`config.mk`:
```
export PLATFORM = asap7
export DESIGN_NAME = frame_tx_scheduler_flat
export DESIGN_NICKNAME = d
export VERILOG_FILES = /design/src/rtl/frame_tx_scheduler_if.sv /design/src/rtl/frame_tx_scheduler.sv /design/src/flat_wrapper.sv
export SDC_FILE = /design/constraint.sdc
export NUM_CORES = 1
export LEC_CHECK = 0
export BUFFER_PORTS_ARGS = -buffer_cell BUFx2_ASAP7_75t_R
export CORE_MARGIN = 1
export CORE_UTILIZATION = 52
export CORNER = TC
export CTS_CLUSTER_DIAMETER = 25
export CTS_CLUSTER_SIZE = 14
export DETAILED_ROUTE_END_ITERATION = 6
export PLACE_DENSITY = 0.78
export SYNTH_ARGS = -nofsm -noshare
export SYNTH_HDL_FRONTEND = slang
export SYNTH_SLANG_ARGS = --single-unit
```
`constraint.sdc`:
```
# times in ps, capacitances in fF
create_clock -name clock -period 270 [get_ports clock]
set_input_delay 67.5 -clock clock [delete_from_list [all_inputs] [get_ports clock]]
set_output_delay 67.5 -clock clock [all_outputs]
set_load 10 [all_outputs]
```
`src/rtl/frame_tx_scheduler_if.sv`:
```
// Byte-stream handshake between the frame scheduler and the UART transmitter.
// A byte transfers on any clock edge where tx_valid and tx_ready are both high.
interface frame_tx_scheduler_if;
  logic [7:0] tx_data;
  logic       tx_valid;
  logic       tx_ready;

  // Byte source (scheduler side)
  modport master (
    output tx_data,
    output tx_valid,
    input  tx_ready
  );

  // Byte sink (UART side)
  modport slave (
    input  tx_data,
    input  tx_valid,
    output tx_ready
  );
endinterface

```
`src/rtl/frame_tx_scheduler.sv`:
```
// Snapshots the pong game state on request and streams it to the UART as a
// 7-byte frame: header, ball x/y, paddle rows, packed scores, XOR checksum.
// All state is captured in one cycle so a frame is never torn.
module frame_tx_scheduler #(
  parameter logic [7:0]  HEADER = 8'hA5,
  parameter int unsigned OVR_W  = 8
) (
  input  logic                clock,
  input  logic                reset,
  input  logic                tick,
  input  logic [7:0]          ball_x,
  input  logic [7:0]          ball_y,
  input  logic [7:0]          paddle_0_x,
  input  logic [7:0]          paddle_1_x,
  input  logic [3:0]          score_0,
  input  logic [3:0]          score_1,
  frame_tx_scheduler_if.master tx,
  output logic                busy,
  output logic                frame_done,
  output logic [OVR_W-1:0]    overrun_count
);

  typedef enum logic [0:0] {StIdle, StSend} state_e;

  localparam logic [2:0]       LastIdx = 3'd6;
  localparam logic [OVR_W-1:0] OvrMax  = {OVR_W{1'b1}};

  state_e           state_q;
  logic [2:0]       idx_q;
  logic [7:0]       tx_data_q;
  logic             tx_valid_q;
  logic             busy_q;
  logic             frame_done_q;
  logic             pending_q;
  logic [OVR_W-1:0] overrun_q;

  // Snapshot of the frame payload (B1..B6)
  logic [7:0] snap_ball_x_q;
  logic [7:0] snap_ball_y_q;
  logic [7:0] snap_paddle_0_q;
  logic [7:0] snap_paddle_1_q;
  logic [7:0] snap_score_q;
  logic [7:0] snap_chk_q;

  logic [7:0] score_byte;
  logic [7:0] checksum;
  logic       accept;
  logic       last_accept;
  logic       start_req;
  logic       capture;
  logic [2:0] idx_next;
  logic [7:0] next_byte;

  // Capture-side payload and the handshake/sequencing decisions
  always_comb begin
    score_byte  = {score_0, score_1};
    checksum    = ball_x ^ ball_y ^ paddle_0_x ^ paddle_1_x ^ score_byte;
    accept      = tx_valid_q & tx.tx_ready;
    last_accept = (state_q == StSend) && accept && (idx_q == LastIdx);
    start_req   = tick | pending_q;
    // A new snapshot starts from idle, or back to back as the last byte leaves
    capture     = start_req && ((state_q == StIdle) || last_accept);
    idx_next    = idx_q + 3'd1;
  end

  // Byte to present once the current byte has been accepted
  always_comb begin
    next_byte = 8'h00;
    case (idx_next)
      3'd1:    next_byte = snap_ball_x_q;
      3'd2:    next_byte = snap_ball_y_q;
      3'd3:    next_byte = snap_paddle_0_q;
      3'd4:    next_byte = snap_paddle_1_q;
      3'd5:    next_byte = snap_score_q;
      3'd6:    next_byte = snap_chk_q;
      default: next_byte = 8'h00;
    endcase
  end

  // Frame FSM with registered outputs, snapshot and overrun tracking
  always_ff @(posedge clock) begin
    if (reset) begin
      state_q         <= StIdle;
      idx_q           <= 3'd0;
      tx_data_q       <= 8'h00;
      tx_valid_q      <= 1'b0;
      busy_q          <= 1'b0;
      frame_done_q    <= 1'b0;
      pending_q       <= 1'b0;
      overrun_q       <= '0;
      snap_ball_x_q   <= 8'h00;
      snap_ball_y_q   <= 8'h00;
      snap_paddle_0_q <= 8'h00;
      snap_paddle_1_q <= 8'h00;
      snap_score_q    <= 8'h00;
      snap_chk_q      <= 8'h00;
    end else begin
      frame_done_q <= last_accept;
      if (capture) begin
        // Any tick this cycle is consumed by the capture itself
        snap_ball_x_q   <= ball_x;
        snap_ball_y_q   <= ball_y;
        snap_paddle_0_q <= paddle_0_x;
        snap_paddle_1_q <= paddle_1_x;
        snap_score_q    <= score_byte;
        snap_chk_q      <= checksum;
        pending_q       <= 1'b0;
        idx_q           <= 3'd0;
        tx_data_q       <= HEADER;
        tx_valid_q      <= 1'b1;
        busy_q          <= 1'b1;
        state_q         <= StSend;
      end else if (state_q == StSend) begin
        if (tick) begin
          if (!pending_q) begin
            pending_q <= 1'b1;
          end else if (overrun_q != OvrMax) begin
            overrun_q <= overrun_q + OVR_W'(1);
          end
        end
        if (accept) begin
          if (idx_q == LastIdx) begin
            idx_q      <= 3'd0;
            tx_valid_q <= 1'b0;
            busy_q     <= 1'b0;
            state_q    <= StIdle;
          end else begin
            idx_q     <= idx_next;
            tx_data_q <= next_byte;
          end
        end
      end
    end
  end

  assign tx.tx_data    = tx_data_q;
  assign tx.tx_valid   = tx_valid_q;
  assign busy          = busy_q;
  assign frame_done    = frame_done_q;
  assign overrun_count = overrun_q;

endmodule

```
`src/flat_wrapper.sv`:
```
// flat-port wrapper written by rule: the top's interface ports become plain ports
module frame_tx_scheduler_flat 
#(
  parameter logic [7:0]  HEADER = 8'hA5,
  parameter int unsigned OVR_W  = 8
)
  (clock, reset, tick, ball_x, ball_y, paddle_0_x, paddle_1_x, score_0, score_1, busy, frame_done, overrun_count, tx_tx_data, tx_tx_valid, tx_tx_ready);
  frame_tx_scheduler_if tx_i ();
  input  logic clock;
  input  logic reset;
  input  logic tick;
  input  logic [7:0] ball_x;
  input  logic [7:0] ball_y;
  input  logic [7:0] paddle_0_x;
  input  logic [7:0] paddle_1_x;
  input  logic [3:0] score_0;
  input  logic [3:0] score_1;
  output logic busy;
  output logic frame_done;
  output logic [OVR_W-1:0] overrun_count;
  output wire logic [$bits(tx_i.tx_data)-1:0] tx_tx_data;
  output wire logic [$bits(tx_i.tx_valid)-1:0] tx_tx_valid;
  input wire logic [$bits(tx_i.tx_ready)-1:0] tx_tx_ready;
  assign tx_tx_data = tx_i.tx_data;
  assign tx_tx_valid = tx_i.tx_valid;
  assign tx_i.tx_ready = tx_tx_ready;
  frame_tx_scheduler #(.HEADER(HEADER), .OVR_W(OVR_W)) u_core (.clock(clock), .reset(reset), .tick(tick), .ball_x(ball_x), .ball_y(ball_y), .paddle_0_x(paddle_0_x), .paddle_1_x(paddle_1_x), .score_0(score_0), .score_1(score_1), .tx(tx_i), .busy(busy), .frame_done(frame_done), .overrun_count(overrun_count));
endmodule
```
==> parameters.txt, run 1 <==
Parameter                              Value

Worst setup path
  Arrival time at the worst endpoint    332 ps
  Register-to-Register Setup Slack    -12 ps
  Crit path required time    320 ps
  Start-to-end type of the worst setup path    flip-flop to flip-flop
  Critical register-to-register path endpoint    u_core.snap_paddle_0_q[2]$_SDFFE_PP0P_
  Cells on worst reg2reg path    6
  Crit path max-delay family    simple AND/OR/NAND/NOR gates
  Max stage delay cell, worst path    DFFHQNx1
  Reg2reg start    u_core.idx_q[1]$_SDFFE_PP0P_
  Delay of the slowest critical-path stage    62 ps
  Type of element capturing the critical path    flip-flop
  Buffers plus inverters on the worst setup path    1
  Critical Path Fanout Max    18
  Cells traversed along the worst timing path    OR2x2 -> OR5x1 -> AO22x2 -> BUFx6f -> NAND2x1 -> OA211x2
  Kind of launch point of the worst setup path    flip-flop

STA
  Final number of max-transition violations    0
  Final setup skew    5.89 ps
  Total negative setup slack    -466 ps
  Worst path setup slack after routing    -11.8 ps
  Actual slew at the worst max-slew pin    85.9 ps
  Worst-case headroom to the max-slew limit    approximately 73%
  Final worst hold slack    33.1 ps
  RSZ-0062 raised after global routing    true
  Final critical-path required period    282 ps
  Tcrit/Tclk final    104%
  Final hold violations    0
  Achievable frequency    roughly 3.5 GHz
  Final setup violation count    55

Die
  Floorplan row count    37
  # IOs    63
  Die area    149 um2
  Initial Utilization    53.6%
  Die boundary height    12.2 um
  Core ar.    slightly above 100 um2
  Die width    12.2 um

Global route
  Total track usage    8.63%
  Maximum number of pins on one net before global-route repair    61
  Global-route congestion overflow total    0
  Number of global-route vias before repair    approximately 3.7k
  Global-route wire length before repair    1660 um

Synthesis
  Synthesized area    54.4 um2
  Proportion of synthesized chip area in sequential cells    38.1%
  Net Count, Synth    443
  Synth top area share    38.1%
  Most repeated cell in the gate-level netlist after synthesis    DFFHQNx1
  Ranking of synthesized cells by instance count    DFFHQNx1 (71), NAND2x1 (50), OA211x2 (48)
  Syn avg cell area    0.136 um2
  Count of warnings emitted by yosys    1
  Number of library cell types mapped by synthesis    32
  Main area contributors after synthesis    DFFHQNx1 (38%), OA211x2 (10%), XNOR2x2 (10%), NAND2x1 (8.0%), AO21x1 (3.4%)
  Library cell occupying the most area in the post-synthesis netlist    DFFHQNx1
  Post-synth top flop    DFFHQNx1
  Share of async-settable or async-resettable flops after synthesis    0%
  Gate count of the mapped netlist    399
  Flip-flop and latch count after synthesis    between 70 and 80

Power
  Fraction of power spent switching nets    27.5%
  Logic pwr share    23.6%
  Switching power    0.000192 W
  Cell Int Power    0.000506 W
  PwrDens    11100 nW/um2
  Peak supply drop    3870 uV
  Sum of internal, switching and leakage power    0.000698 W
  Relative contribution of the clock network to total power    around a quarter
  Sequential group share of total power    51.2%
  Static power due to leakage    roughly 57 nW

Final layout
  Filler cell count    567
  Final design instance area without fill    about 63 um2
  Total Nets Final    519
  Ratio of cells with drive above 1 in the final layout    roughly half
  Post-synthesis to final-layout area growth    15.7%
  Number of antenna diodes    0

Worst hold path
  Min-Delay Startpoint    paddle_0_x[5]
  Number of cells on the worst hold path    2
  WHS Endpoint    u_core.snap_paddle_0_q[5]$_SDFFE_PP0P_
  Worst min-delay path class    primary input to flip-flop

Placement
  Gpl congestion    approximately 0.57
  Buffers added on ports    62
  Instance area after placement    between 60 and 70 um2
  HPWL reported at the end of detailed placement    774 um

Clocking
  TritonCTS Buffers    9
  CTS HTree Levels    3
  Max Root-Sink Buffers    2
  Clock root cell    BUFx2
  Worst-skew pair later-pin latency    63 ps
  Clock Sinks    71
  Register clock-pin slew on the reported worst setup and hold paths    around 35 ps
  CTS tree    built

Routing
  Drt via density    roughly 7.0
  Pre-antenna DRT Iters    4
  Total routed wirelength    roughly 1000 um
  Post-DR wirelength/cell    1.90 um
  DR vias    3857
  Antenna-violating nets left    0
  First-iteration detailed-routing DRC count    115
  Total DRC errors in the routed layout    0

Flow run
  Max-cap violation count    0

Outcome
  Failing checks    setup timing
  Outcome    finished, violations left
flip-flops by register name (all words and copies together), names as in the netlist:
register                flops
u_core.overrun_count        8
u_core.snap_ball_x_q        8
u_core.snap_ball_y_q        8
u_core.snap_chk_q           8
u_core.snap_paddle_0_q      8
u_core.snap_paddle_1_q      8
u_core.snap_score_q         8
u_core.tx.tx_data           8
u_core.idx_q                3
u_core.frame_done           1
u_core.pending_q            1
u_core.state_q              1
u_core.tx.tx_valid          1
final cells by class:
type / instances / area, um2 / area share, %
tap: 74 / 2.16 / 3.43
inverter: 36 / 1.59 / 2.53
clock buffer: 13 / 1.25 / 1.99
timing repair buffer: 92 / 8.09 / 12.9
sequential: 71 / 20.7 / 32.9
multi-input combinational: 265 / 29.1 / 46.3
power groups by stage:
stage | logic (W) | clock network, W | registers, W
floorplan | 0.000138 | 0 | 0.000368
global placement | 0.000155 | 0 | 0.000370
detailed placement | 0.000158 | 0 | 0.000370
CTS | 0.000163 | 0.000177 | 0.000357
global route | 0.000171 | 0.000188 | 0.000358
finish | 0.000164 | 0.000176 | 0.000357
cells by family after synthesis:
logic type	share of synthesized area, %
and+or+nand+nor	21.4
AOI/OAI and AO/OA	21.9
buffers and inverters	8.58
xor gates and xnor gates	10.0
DFF	38.1
layer usage:
layer / share of wire (%) / wire length (um) / track usage (%)
M2: 37 / 386 / 19.5
M3: 49 / 516 / 17.0
M4: 9.3 / 97 / 2.27
M5: 4.5 / 47 / 3.51
M6: 0 / 0 / 0
M7: 0 / 0 / 0
how the worst max path moves through the flow:
stage | end | depth (start not counted) | slack (ps) | start
final | u_core.snap_paddle_0_q[2]$_SDFFE_PP0P_ | 6 | -12 | u_core.idx_q[1]$_SDFFE_PP0P_
after CTS | u_core.overrun_count[5]$_SDFFE_PP0P_ | 6 | -6 | u_core.idx_q[1]$_SDFFE_PP0P_
after detailed placement | u_core.snap_paddle_0_q[2]$_SDFFE_PP0P_ | 7 | -21 | tx_tx_ready
after floorplan | u_core.snap_paddle_0_q[1]$_SDFFE_PP0P_ | 8 | -19 | u_core.idx_q[1]$_SDFFE_PP0P_
after global placement | u_core.snap_ball_y_q[3]$_SDFFE_PP0P_ | 7 | -15 | tx_tx_ready
after global routing | u_core.snap_ball_y_q[6]$_SDFFE_PP0P_ | 6 | -19 | u_core.idx_q[1]$_SDFFE_PP0P_
what timing repair did:
item | 4_1_cts | 5_1_grt
gates resized for setup | 13 | 10
hold buffers | 0 | 0
endpoints found under the setup margin | 52 | 63
pin swaps | 8 | 3
setup buffers | 3 | 1
metrics by stage:
step	instances	util, %	setup WS [ps]
floorplan	399	-	-19.4
global placement	534	59.7	-14.8
detailed placement	534	59.7	-21.1
CTS	550	61.7	-6.21
global route	551	62.0	-18.6
finish	551	62.0	-11.8
cells in the final DEF, fill, tap and decap left out, drive strengths merged, types with 2 or more instances in the layout:
cell | Yosys | routed
AND2 | 16 | 16
AND3 | 15 | 15
AND4 | 4 | 4
AND5 | 2 | 2
AO21 | 21 | 21
AOI21 | 3 | 3
AOI211 | 3 | 3
BUF | 27 | 105
DFFHQN | 71 | 71
INV | 36 | 36
NAND2 | 51 | 51
NOR2 | 9 | 9
OA21 | 8 | 8
OA211 | 48 | 48
OA222 | 2 | 2
OA33 | 3 | 3
OAI21 | 3 | 3
OAI22 | 8 | 8
OR2 | 6 | 6
OR3 | 18 | 18
OR4 | 6 | 6
OR5 | 2 | 2
XNOR2 | 34 | 34
Power figures use the tool's default switching activity.
==> run 2: changes to the inputs <==
--- a/config.mk
+++ b/config.mk
@@ -5,7 +5,9 @@
 export SDC_FILE = /design/constraint.sdc
 export NUM_CORES = 1
 export LEC_CHECK = 0
+export ABC_AREA = 1
 export BUFFER_PORTS_ARGS = -buffer_cell BUFx2_ASAP7_75t_R
+export CAP_MARGIN = 20
 export CORE_MARGIN = 1
 export CORE_UTILIZATION = 52
 export CORNER = TC
==> parameters.txt, run 2 <==
Parameter                              Value

STA
  RSZ-0062 raised after global routing    false
  Tcrit/Tclk final    99.5% (-4.9 points)
  Final setup violation count    0 (-100%)
  Achievable frequency    3.72 GHz (+5.0%)
  Actual slew at the worst max-slew pin    97.9 ps (+11.9 ps)
  Final hold violations    0 (unchanged)
  Final number of max-transition violations    0 (unchanged)
  Final setup skew    6.88 ps (+0.996 ps)
  Final critical-path required period    269 ps (-13.3 ps)
  Worst-case headroom to the max-slew limit    69.4% (-3.7 points)

Worst setup path
  Setup crit start    u_core.state_q$_SDFF_PP0_
  Crit path required time    331 ps (+11 ps)
  Kind of launch point of the worst setup path    flip-flop
  Type of element capturing the critical path    flip-flop
  Max stage delay cell, worst path    DFFHQNx1
  Arrival time at the worst endpoint    330 ps (-3 ps)
  Crit path max-delay family    simple AND/OR/NAND/NOR gates
  Buffers plus inverters on the worst setup path    3 (+2)
  Cells traversed along the worst timing path    INVx2 -> AND3x4 -> AO21x2 -> NAND2x2 -> INVx2 -> NAND2x2 -> BUFx12f -> OAI22x1
  Start-to-end type of the worst setup path    flip-flop to flip-flop
  Delay of the slowest critical-path stage    65 ps (+2 ps)
  Reg2reg start    u_core.state_q$_SDFF_PP0_
  Critical Path Fanout Max    21 (+3)

Power
  Relative contribution of the clock network to total power    32.8% (+7.5 points)
  Sequential group share of total power    47.5% (-3.7 points)
  Peak supply drop    4640 uV (+20%)
  Cell Int Power    0.000526 W (+4.0%)
  Logic pwr share    19.7% (-3.9 points)
  Fraction of power spent switching nets    28.8% (+1.3 points)
  PwrDens    11400 nW/um2 (+3.0%)
  Static power due to leakage    57.4 nW (+0.74%)
  Switching power    0.000213 W (+11%)

Placement
  HPWL reported at the end of detailed placement    732 um (-5.3%)
  Buffers added on ports    62 (unchanged)
  Placed cell count    554 (+3.7%)
  Gpl congestion    0.565 (-1.5%)

Global route
  Global-route congestion overflow total    0 (unchanged)
  Global-route wire length before repair    1580 um (-5.0%)
  Number of global-route vias before repair    3571 (-2.3%)
  Maximum number of pins on one net before global-route repair    22 (-64%)
  Total track usage    8.14% (-0.49 points)

Clocking
  CTS tree    built
  Register clock-pin slew on the reported worst setup and hold paths    42 ps (+7 ps)
  CTS HTree Levels    3 (unchanged)
  Clock root cell    BUFx2
  Clock Sinks    71 (unchanged)
  Max Root-Sink Buffers    2 (unchanged)
  TritonCTS Buffers    9 (unchanged)
  Hold buffer count at cts    0 (unchanged)
  Worst-skew pair later-pin latency    66 ps (+3 ps)

Routing
  M4 routed WL    73 um (-25%)
  First-iteration detailed-routing DRC count    61 (-47%)
  Detailed-routing wirelength on M2    372 um (-3.6%)
  Max Used Layer    M5
  DR vias    3570 (-7.4%)
  Antenna-violating nets left    0 (unchanged)
  Pre-antenna DRT Iters    2 (-2)
  Length of routed M3 wiring    460 um (-11%)
  Total DRC errors in the routed layout    0 (unchanged)
  Total routed wirelength    943 um (-9.9%)
  Post-DR wirelength/cell    1.64 um (-14%)
  Drt via density    6.21 (-11%)

Worst hold path
  Min-Delay Startpoint    ball_x[2]
  Worst min-delay path class    primary input to flip-flop

Synthesis
  Number of library cell types mapped by synthesis    25 (-22%)
  Post-synth top flop    DFFHQNx1
  Count of warnings emitted by yosys    1 (unchanged)
  Syn avg cell area    0.132 um2 (-3.5%)
  Most repeated cell in the gate-level netlist after synthesis    INVx1
  Flip-flop and latch count after synthesis    71 (unchanged)
  Synthesized area    54.1 um2 (-0.59%)
  Synth top area share    38.3% (+0.23 points)
  Main area contributors after synthesis    DFFHQNx1 (38%), OAI22x1 (14%), XOR2x2 (11%), INVx1 (8.2%), NOR2x1 (4.2%)
  Gate count of the mapped netlist    411 (+3.0%)
  Net Count, Synth    455 (+2.7%)
  Ranking of synthesized cells by instance count    INVx1 (101), DFFHQNx1 (71), OAI22x1 (53)
  Library cell occupying the most area in the post-synthesis netlist    DFFHQNx1
  Share of async-settable or async-resettable flops after synthesis    0% (unchanged)
  Proportion of synthesized chip area in sequential cells    38.3% (+0.23 points)

Final layout
  Post-route non-filler standard cell count    575 (+4.4%)
  Total Nets Final    540 (+4.0%)
  Ratio of cells with drive above 1 in the final layout    35.7% (-12 points)
  Post-synthesis to final-layout area growth    19.7%
  Number of antenna diodes    0 (unchanged)
  Most common library cell in the layout ignoring fill and taps    INVx1
  Final core occ    63.8% (+1.8 points)
  Commonest non-fill, non-tap cells in the layout    INVx1 (95), DFFHQNx1 (70), BUFx2 (63)

Die
  # IOs    63 (unchanged)
  Core ar.    101 um2 (unchanged)
  Die area    149 um2 (-0.49%)
  Initial Utilization    53.3% (-0.32 points)
  Die boundary height    12.2 um (-0.25%)
  Floorplan row count    37 (unchanged)
  Die width    12.2 um (-0.25%)

Flow run
  Max-cap violation count    0 (unchanged)

Outcome
  Outcome    completed
run 2: timing repair:
action                                  4_1_cts  5_1_grt
setup buffers                                 5        0
resized for setup                             9       19
pin swaps                                     0        1
endpoints found under the setup margin       36       50
run 2: cells by family (layout without fill, tap and decap cells):
group	after synthesis	after routing	share of synthesized area [%]
xor gates and xnor gates	37	37	11.0
AOI/OAI and AO/OA	104	104	25.1
DFF	71	71	38.3
buffers and inverters	122	212	11.8
and+or+nand+nor	77	77	13.8
run 2: path summary, 6_finish.rpt:
path | end | slack (ps) | depth (start not counted)
worst max register to register | u_core.snap_ball_x_q[4]$_SDFFE_PP0P_ | 1 | 8
worst max-delay path | u_core.snap_ball_x_q[4]$_SDFFE_PP0P_ | 1 | 8
worst min register to register | u_core.snap_paddle_1_q[0]$_SDFFE_PP0P_ | 51 | 1
worst min-delay path | u_core.snap_ball_x_q[2]$_SDFFE_PP0P_ | 13 | 3
run 2: layout make-up:
| cell class | instances | area [um2] |
|---|---|---|
| clock buffer | 12 | 1.65 |
| timing repair buffer | 92 | 7.99 |
| multi-input combinational | 218 | 27.2 |
| sequential | 71 | 20.7 |
| clock inverter | 4 | 0.365 |
| inverter | 104 | 4.69 |
| tap | 74 | 2.16 |
| fill | 554 | 36.7 |
run 2: worst register-to-register path: stages (launching register included):
cell	delay, ps
DFFHQNx1	65
INVx2	15
AND3x4	30
AO21x2	28
NAND2x2	25
INVx2	17
NAND2x2	22
BUFx12f	27
OAI22x1	34
run 2: stage by stage:
step | hold slack (ps) | TNS (ps) | setup WS, ps | instance area [um2] | power, W
3_5_place_dp | 52.4 | -16.5 | -1.92 | 61.5 | 0.000508
2_1_floorplan | 51.1 | -332 | -14.8 | 54.5 | 0.000483
5_1_grt | 6.72 | 0 | 0.170 | 64.7 | 0.000758
4_1_cts | 11.7 | 0 | 0.296 | 64.1 | 0.000739
3_3_place_gp | 52.2 | 0 | 0.733 | 61.5 | 0.000506
6_report | 12.7 | 0 | 1.47 | 64.7 | 0.000739
run 2: power groups by stage:
stage                     Sequential [W]  Combinational (W)  Clock [W]
after floorplan                 0.000363           0.000119          0
after global placement          0.000365           0.000141          0
after detailed placement        0.000365           0.000143          0
after CTS                       0.000351           0.000144   0.000244
after global routing            0.000353           0.000152   0.000254
final                           0.000351           0.000145   0.000243
run 2: layer usage:
layer / up-vias / GRT usage, %
M4: 46 / 2.65
M7: - / 0
M6: 0 / 0
M2: 1887 / 18.2
M1: 1475 / -
M5: 0 / 3.10
M3: 162 / 16.0
==> run 3: changes to the inputs <==
--- a/config.mk
+++ b/config.mk
@@ -9,12 +9,13 @@
 export BUFFER_PORTS_ARGS = -buffer_cell BUFx2_ASAP7_75t_R
 export CAP_MARGIN = 20
 export CORE_MARGIN = 1
-export CORE_UTILIZATION = 52
+export CORE_UTILIZATION = 53
 export CORNER = TC
+export CTS_BUF_LIST = BUFx4_ASAP7_75t_R BUFx8_ASAP7_75t_R
 export CTS_CLUSTER_DIAMETER = 25
 export CTS_CLUSTER_SIZE = 14
 export DETAILED_ROUTE_END_ITERATION = 6
-export PLACE_DENSITY = 0.78
+export PLACE_DENSITY = 0.79
 export SYNTH_ARGS = -nofsm -noshare
 export SYNTH_HDL_FRONTEND = slang
 export SYNTH_SLANG_ARGS = --single-unit
==> parameters.txt, run 3 (synthesized netlist as in run 2, its figures left out) <==
Parameter                              Value

Placement
  Buffers added on ports    62 (unchanged)
  HPWL reported at the end of detailed placement    748 um (+2.2%)
  Instance area after placement    61.7 um2 (+0.38%)
  Gpl congestion    0.567 (+0.48%)
  Placed cell count    556 (+0.36%)

Worst setup path
  Arrival time at the worst endpoint    196 ps (-134 ps)
  Delay of the slowest critical-path stage    59 ps (-5 ps)
  Worst path most repeated cell    BUFx3
  Type of element capturing the critical path    output pin
  Max stage delay cell, worst path    DFFHQNx1
  Buffers plus inverters on the worst setup path    3 (unchanged)
  Kind of launch point of the worst setup path    flip-flop
  Critical Path Stages    3 (-5)
  Cells traversed along the worst timing path    BUFx3 -> INVx1 -> BUFx3
  Start-to-end type of the worst setup path    flip-flop to output pin
  Cells on worst reg2reg path    6 (-2)
  Critical Path Fanout Max    3 (-86%)
  Register-to-Register Setup Slack    8 ps (+7 ps)
  Setup crit start    u_core.overrun_count[1]$_SDFFE_PP0P_
  Reg2reg start    u_core.idx_q[0]$_SDFFE_PP0P_
  Crit path required time    203 ps (-129 ps)
  Worst setup path end    overrun_count[1]
  Critical register-to-register path endpoint    u_core.snap_chk_q[4]$_SDFFE_PP0P_
  Crit path max-delay family    buffers and inverters

Die
  Floorplan row count    37 (unchanged)
  Initial Utilization    53.9% (+0.57 points)
  Die boundary height    12.1 um (-0.80%)
  Die width    12.1 um (-0.80%)
  # IOs    63 (unchanged)
  Die area    146 um2 (-1.6%)
  Core ar.    100 um2 (-1.1%)

Clocking
  CTS HTree Levels    3 (unchanged)
  Worst-skew pair later-pin latency    63 ps (-3 ps)
  Max Root-Sink Buffers    2 (unchanged)
  Register clock-pin slew on the reported worst setup and hold paths    26 ps (-16 ps)
  Hold buffer count at cts    0 (unchanged)
  TritonCTS Buffers    9 (unchanged)
  Clock root cell    BUFx4
  CTS tree    built
  Clock Sinks    71 (unchanged)

Final layout
  Number of antenna diodes    0 (unchanged)
  Commonest non-fill, non-tap cells in the layout    INVx1 (100), DFFHQNx1 (70), BUFx2 (56)
  Post-route non-filler standard cell count    575 (unchanged)
  Total Nets Final    540 (unchanged)
  Final design instance area without fill    63.8 um2 (-1.4%)
  Post-synthesis to final-layout area growth    18.0%
  Ratio of cells with drive above 1 in the final layout    34.3% (-1.4 points)
  Register area    20.7 um2 (unchanged)
  Filler cell count    518 (-6.5%)
  Most common library cell in the layout ignoring fill and taps    INVx1
  Area of the multi-input gates    27.0 um2 (-0.48%)

Routing
  Total DRC errors in the routed layout    0 (unchanged)
  Total routed wirelength    956 um (+1.4%)
  DR vias    3553 (-0.48%)
  Post-DR wirelength/cell    1.66 um (+1.4%)
  Pre-antenna DRT Iters    2 (unchanged)
  Drt via density    6.18 (-0.48%)
  Antenna-violating nets left    0 (unchanged)
  First-iteration detailed-routing DRC count    59 (-3.3%)

STA
  RSZ-0062 raised after global routing    false
  Actual slew at the worst max-slew pin    93.7 ps (-4.21 ps)
  Final critical-path required period    263 ps (-5.14 ps)
  Final number of max-transition violations    0 (unchanged)
  Final hold violations    0 (unchanged)
  Worst-case headroom to the max-slew limit    70.7% (+1.3 points)
  Final setup violation count    0 (unchanged)
  Achievable frequency    3.80 GHz (+2.0%)
  Final setup skew    4.46 ps (-2.42 ps)
  Tcrit/Tclk final    97.5% (-1.9 points)

Flow run
  Max-cap violation count    0 (unchanged)

Worst hold path
  Worst min-delay path class    primary input to flip-flop

Global route
  Number of global-route vias before repair    3538 (-0.92%)
  Global-route wire length before repair    1580 um (+0.25%)
  Maximum number of pins on one net before global-route repair    17 (-23%)
  Global-route congestion overflow total    0 (unchanged)
  Total track usage    8.30% (+0.17 points)

Power
  Peak supply drop    4780 uV (+3.1%)
  PwrDens    11000 nW/um2 (-3.8%)
  Static power due to leakage    55.4 nW (-3.6%)

Outcome
  Outcome    completed
## run 3: changes by cell type in the layout (fill, tap and decap cells not counted), moves of 2 or more
cell | previous run | this run
AND3x1 | 7 | 9
BUFx12f | 2 | 0
BUFx2 | 63 | 56
BUFx24 | 2 | 0
BUFx4 | 0 | 9
BUFx4f | 2 | 0
BUFx8 | 0 | 2
INVx1 | 95 | 100
INVx2 | 8 | 5
## run 3: timing repair
| action | in CTS | in global routing |
|---|---|---|
| gates resized for setup | 3 | 6 |
| setup buffers | 2 | 1 |
| hold endpoints to repair | 0 | 0 |
| endpoints found under the setup margin | 3 | 11 |
## run 3: worst min path at each step
stage | slack, ps | from | to | cells after the start
after floorplan | 51 | u_core.snap_ball_x_q[1]$_SDFFE_PP0P_ | u_core.snap_ball_x_q[1]$_SDFFE_PP0P_ | 1
after global placement | 52 | u_core.snap_ball_y_q[1]$_SDFFE_PP0P_ | u_core.snap_ball_y_q[1]$_SDFFE_PP0P_ | 1
after CTS | 21 | ball_x[6] | u_core.snap_ball_x_q[6]$_SDFFE_PP0P_ | 3
after global routing | 19 | paddle_1_x[6] | u_core.snap_paddle_1_q[6]$_SDFFE_PP0P_ | 3
final | 21 | ball_x[6] | u_core.snap_ball_x_q[6]$_SDFFE_PP0P_ | 3
after detailed placement | 53 | u_core.snap_ball_x_q[1]$_SDFFE_PP0P_ | u_core.snap_ball_x_q[1]$_SDFFE_PP0P_ | 1
## run 3: worst min-delay path: stages
cell,delay (ps)
BUFx2,16
INVx1,9
OAI22x1,8
## run 3: metal layers
layer / up-vias / GRT usage (%) / routed length [um]
M7: - / 0 / 0
M6: 0 / 0 / 0
M5: 0 / 3.63 / 45
M4: 46 / 2.51 / 73
M3: 172 / 15.6 / 443
M2: 1860 / 19.1 / 393
M1: 1475 / - / -
## run 3: stage by stage
step                      power (W)  worst slack (ps)  hold WS [ps]  setup TNS [ps]  util (%)
final                      0.000701              6.62          20.8               0      63.6
after global routing       0.000720             0.669          19.0               0      63.6
after CTS                  0.000702             0.978          20.9               0      63.4
after detailed placement   0.000508              8.47          52.5               0      61.5
after global placement     0.000506              9.67          52.3               0      61.5
after floorplan            0.000483             -14.8          51.1            -332         -
## run 3: final cells by class
| class | count | area share, % |
|---|---|---|
| clock buffer | 11 | 1.99 |
| multi-input combinational | 218 | 42.4 |
| inverter | 104 | 7.24 |
| clock inverter | 5 | 0.594 |
| sequential | 71 | 32.5 |
| tap | 74 | 3.38 |
| timing repair buffer | 92 | 12.0 |
## run 3: where the power goes
part           leakage [nW]  switching (W)  internal [W]
Combinational          37.5      0.0000757     0.0000670
Clock                  1.96       0.000113     0.0000920
Sequential             15.9      0.0000152      0.000337
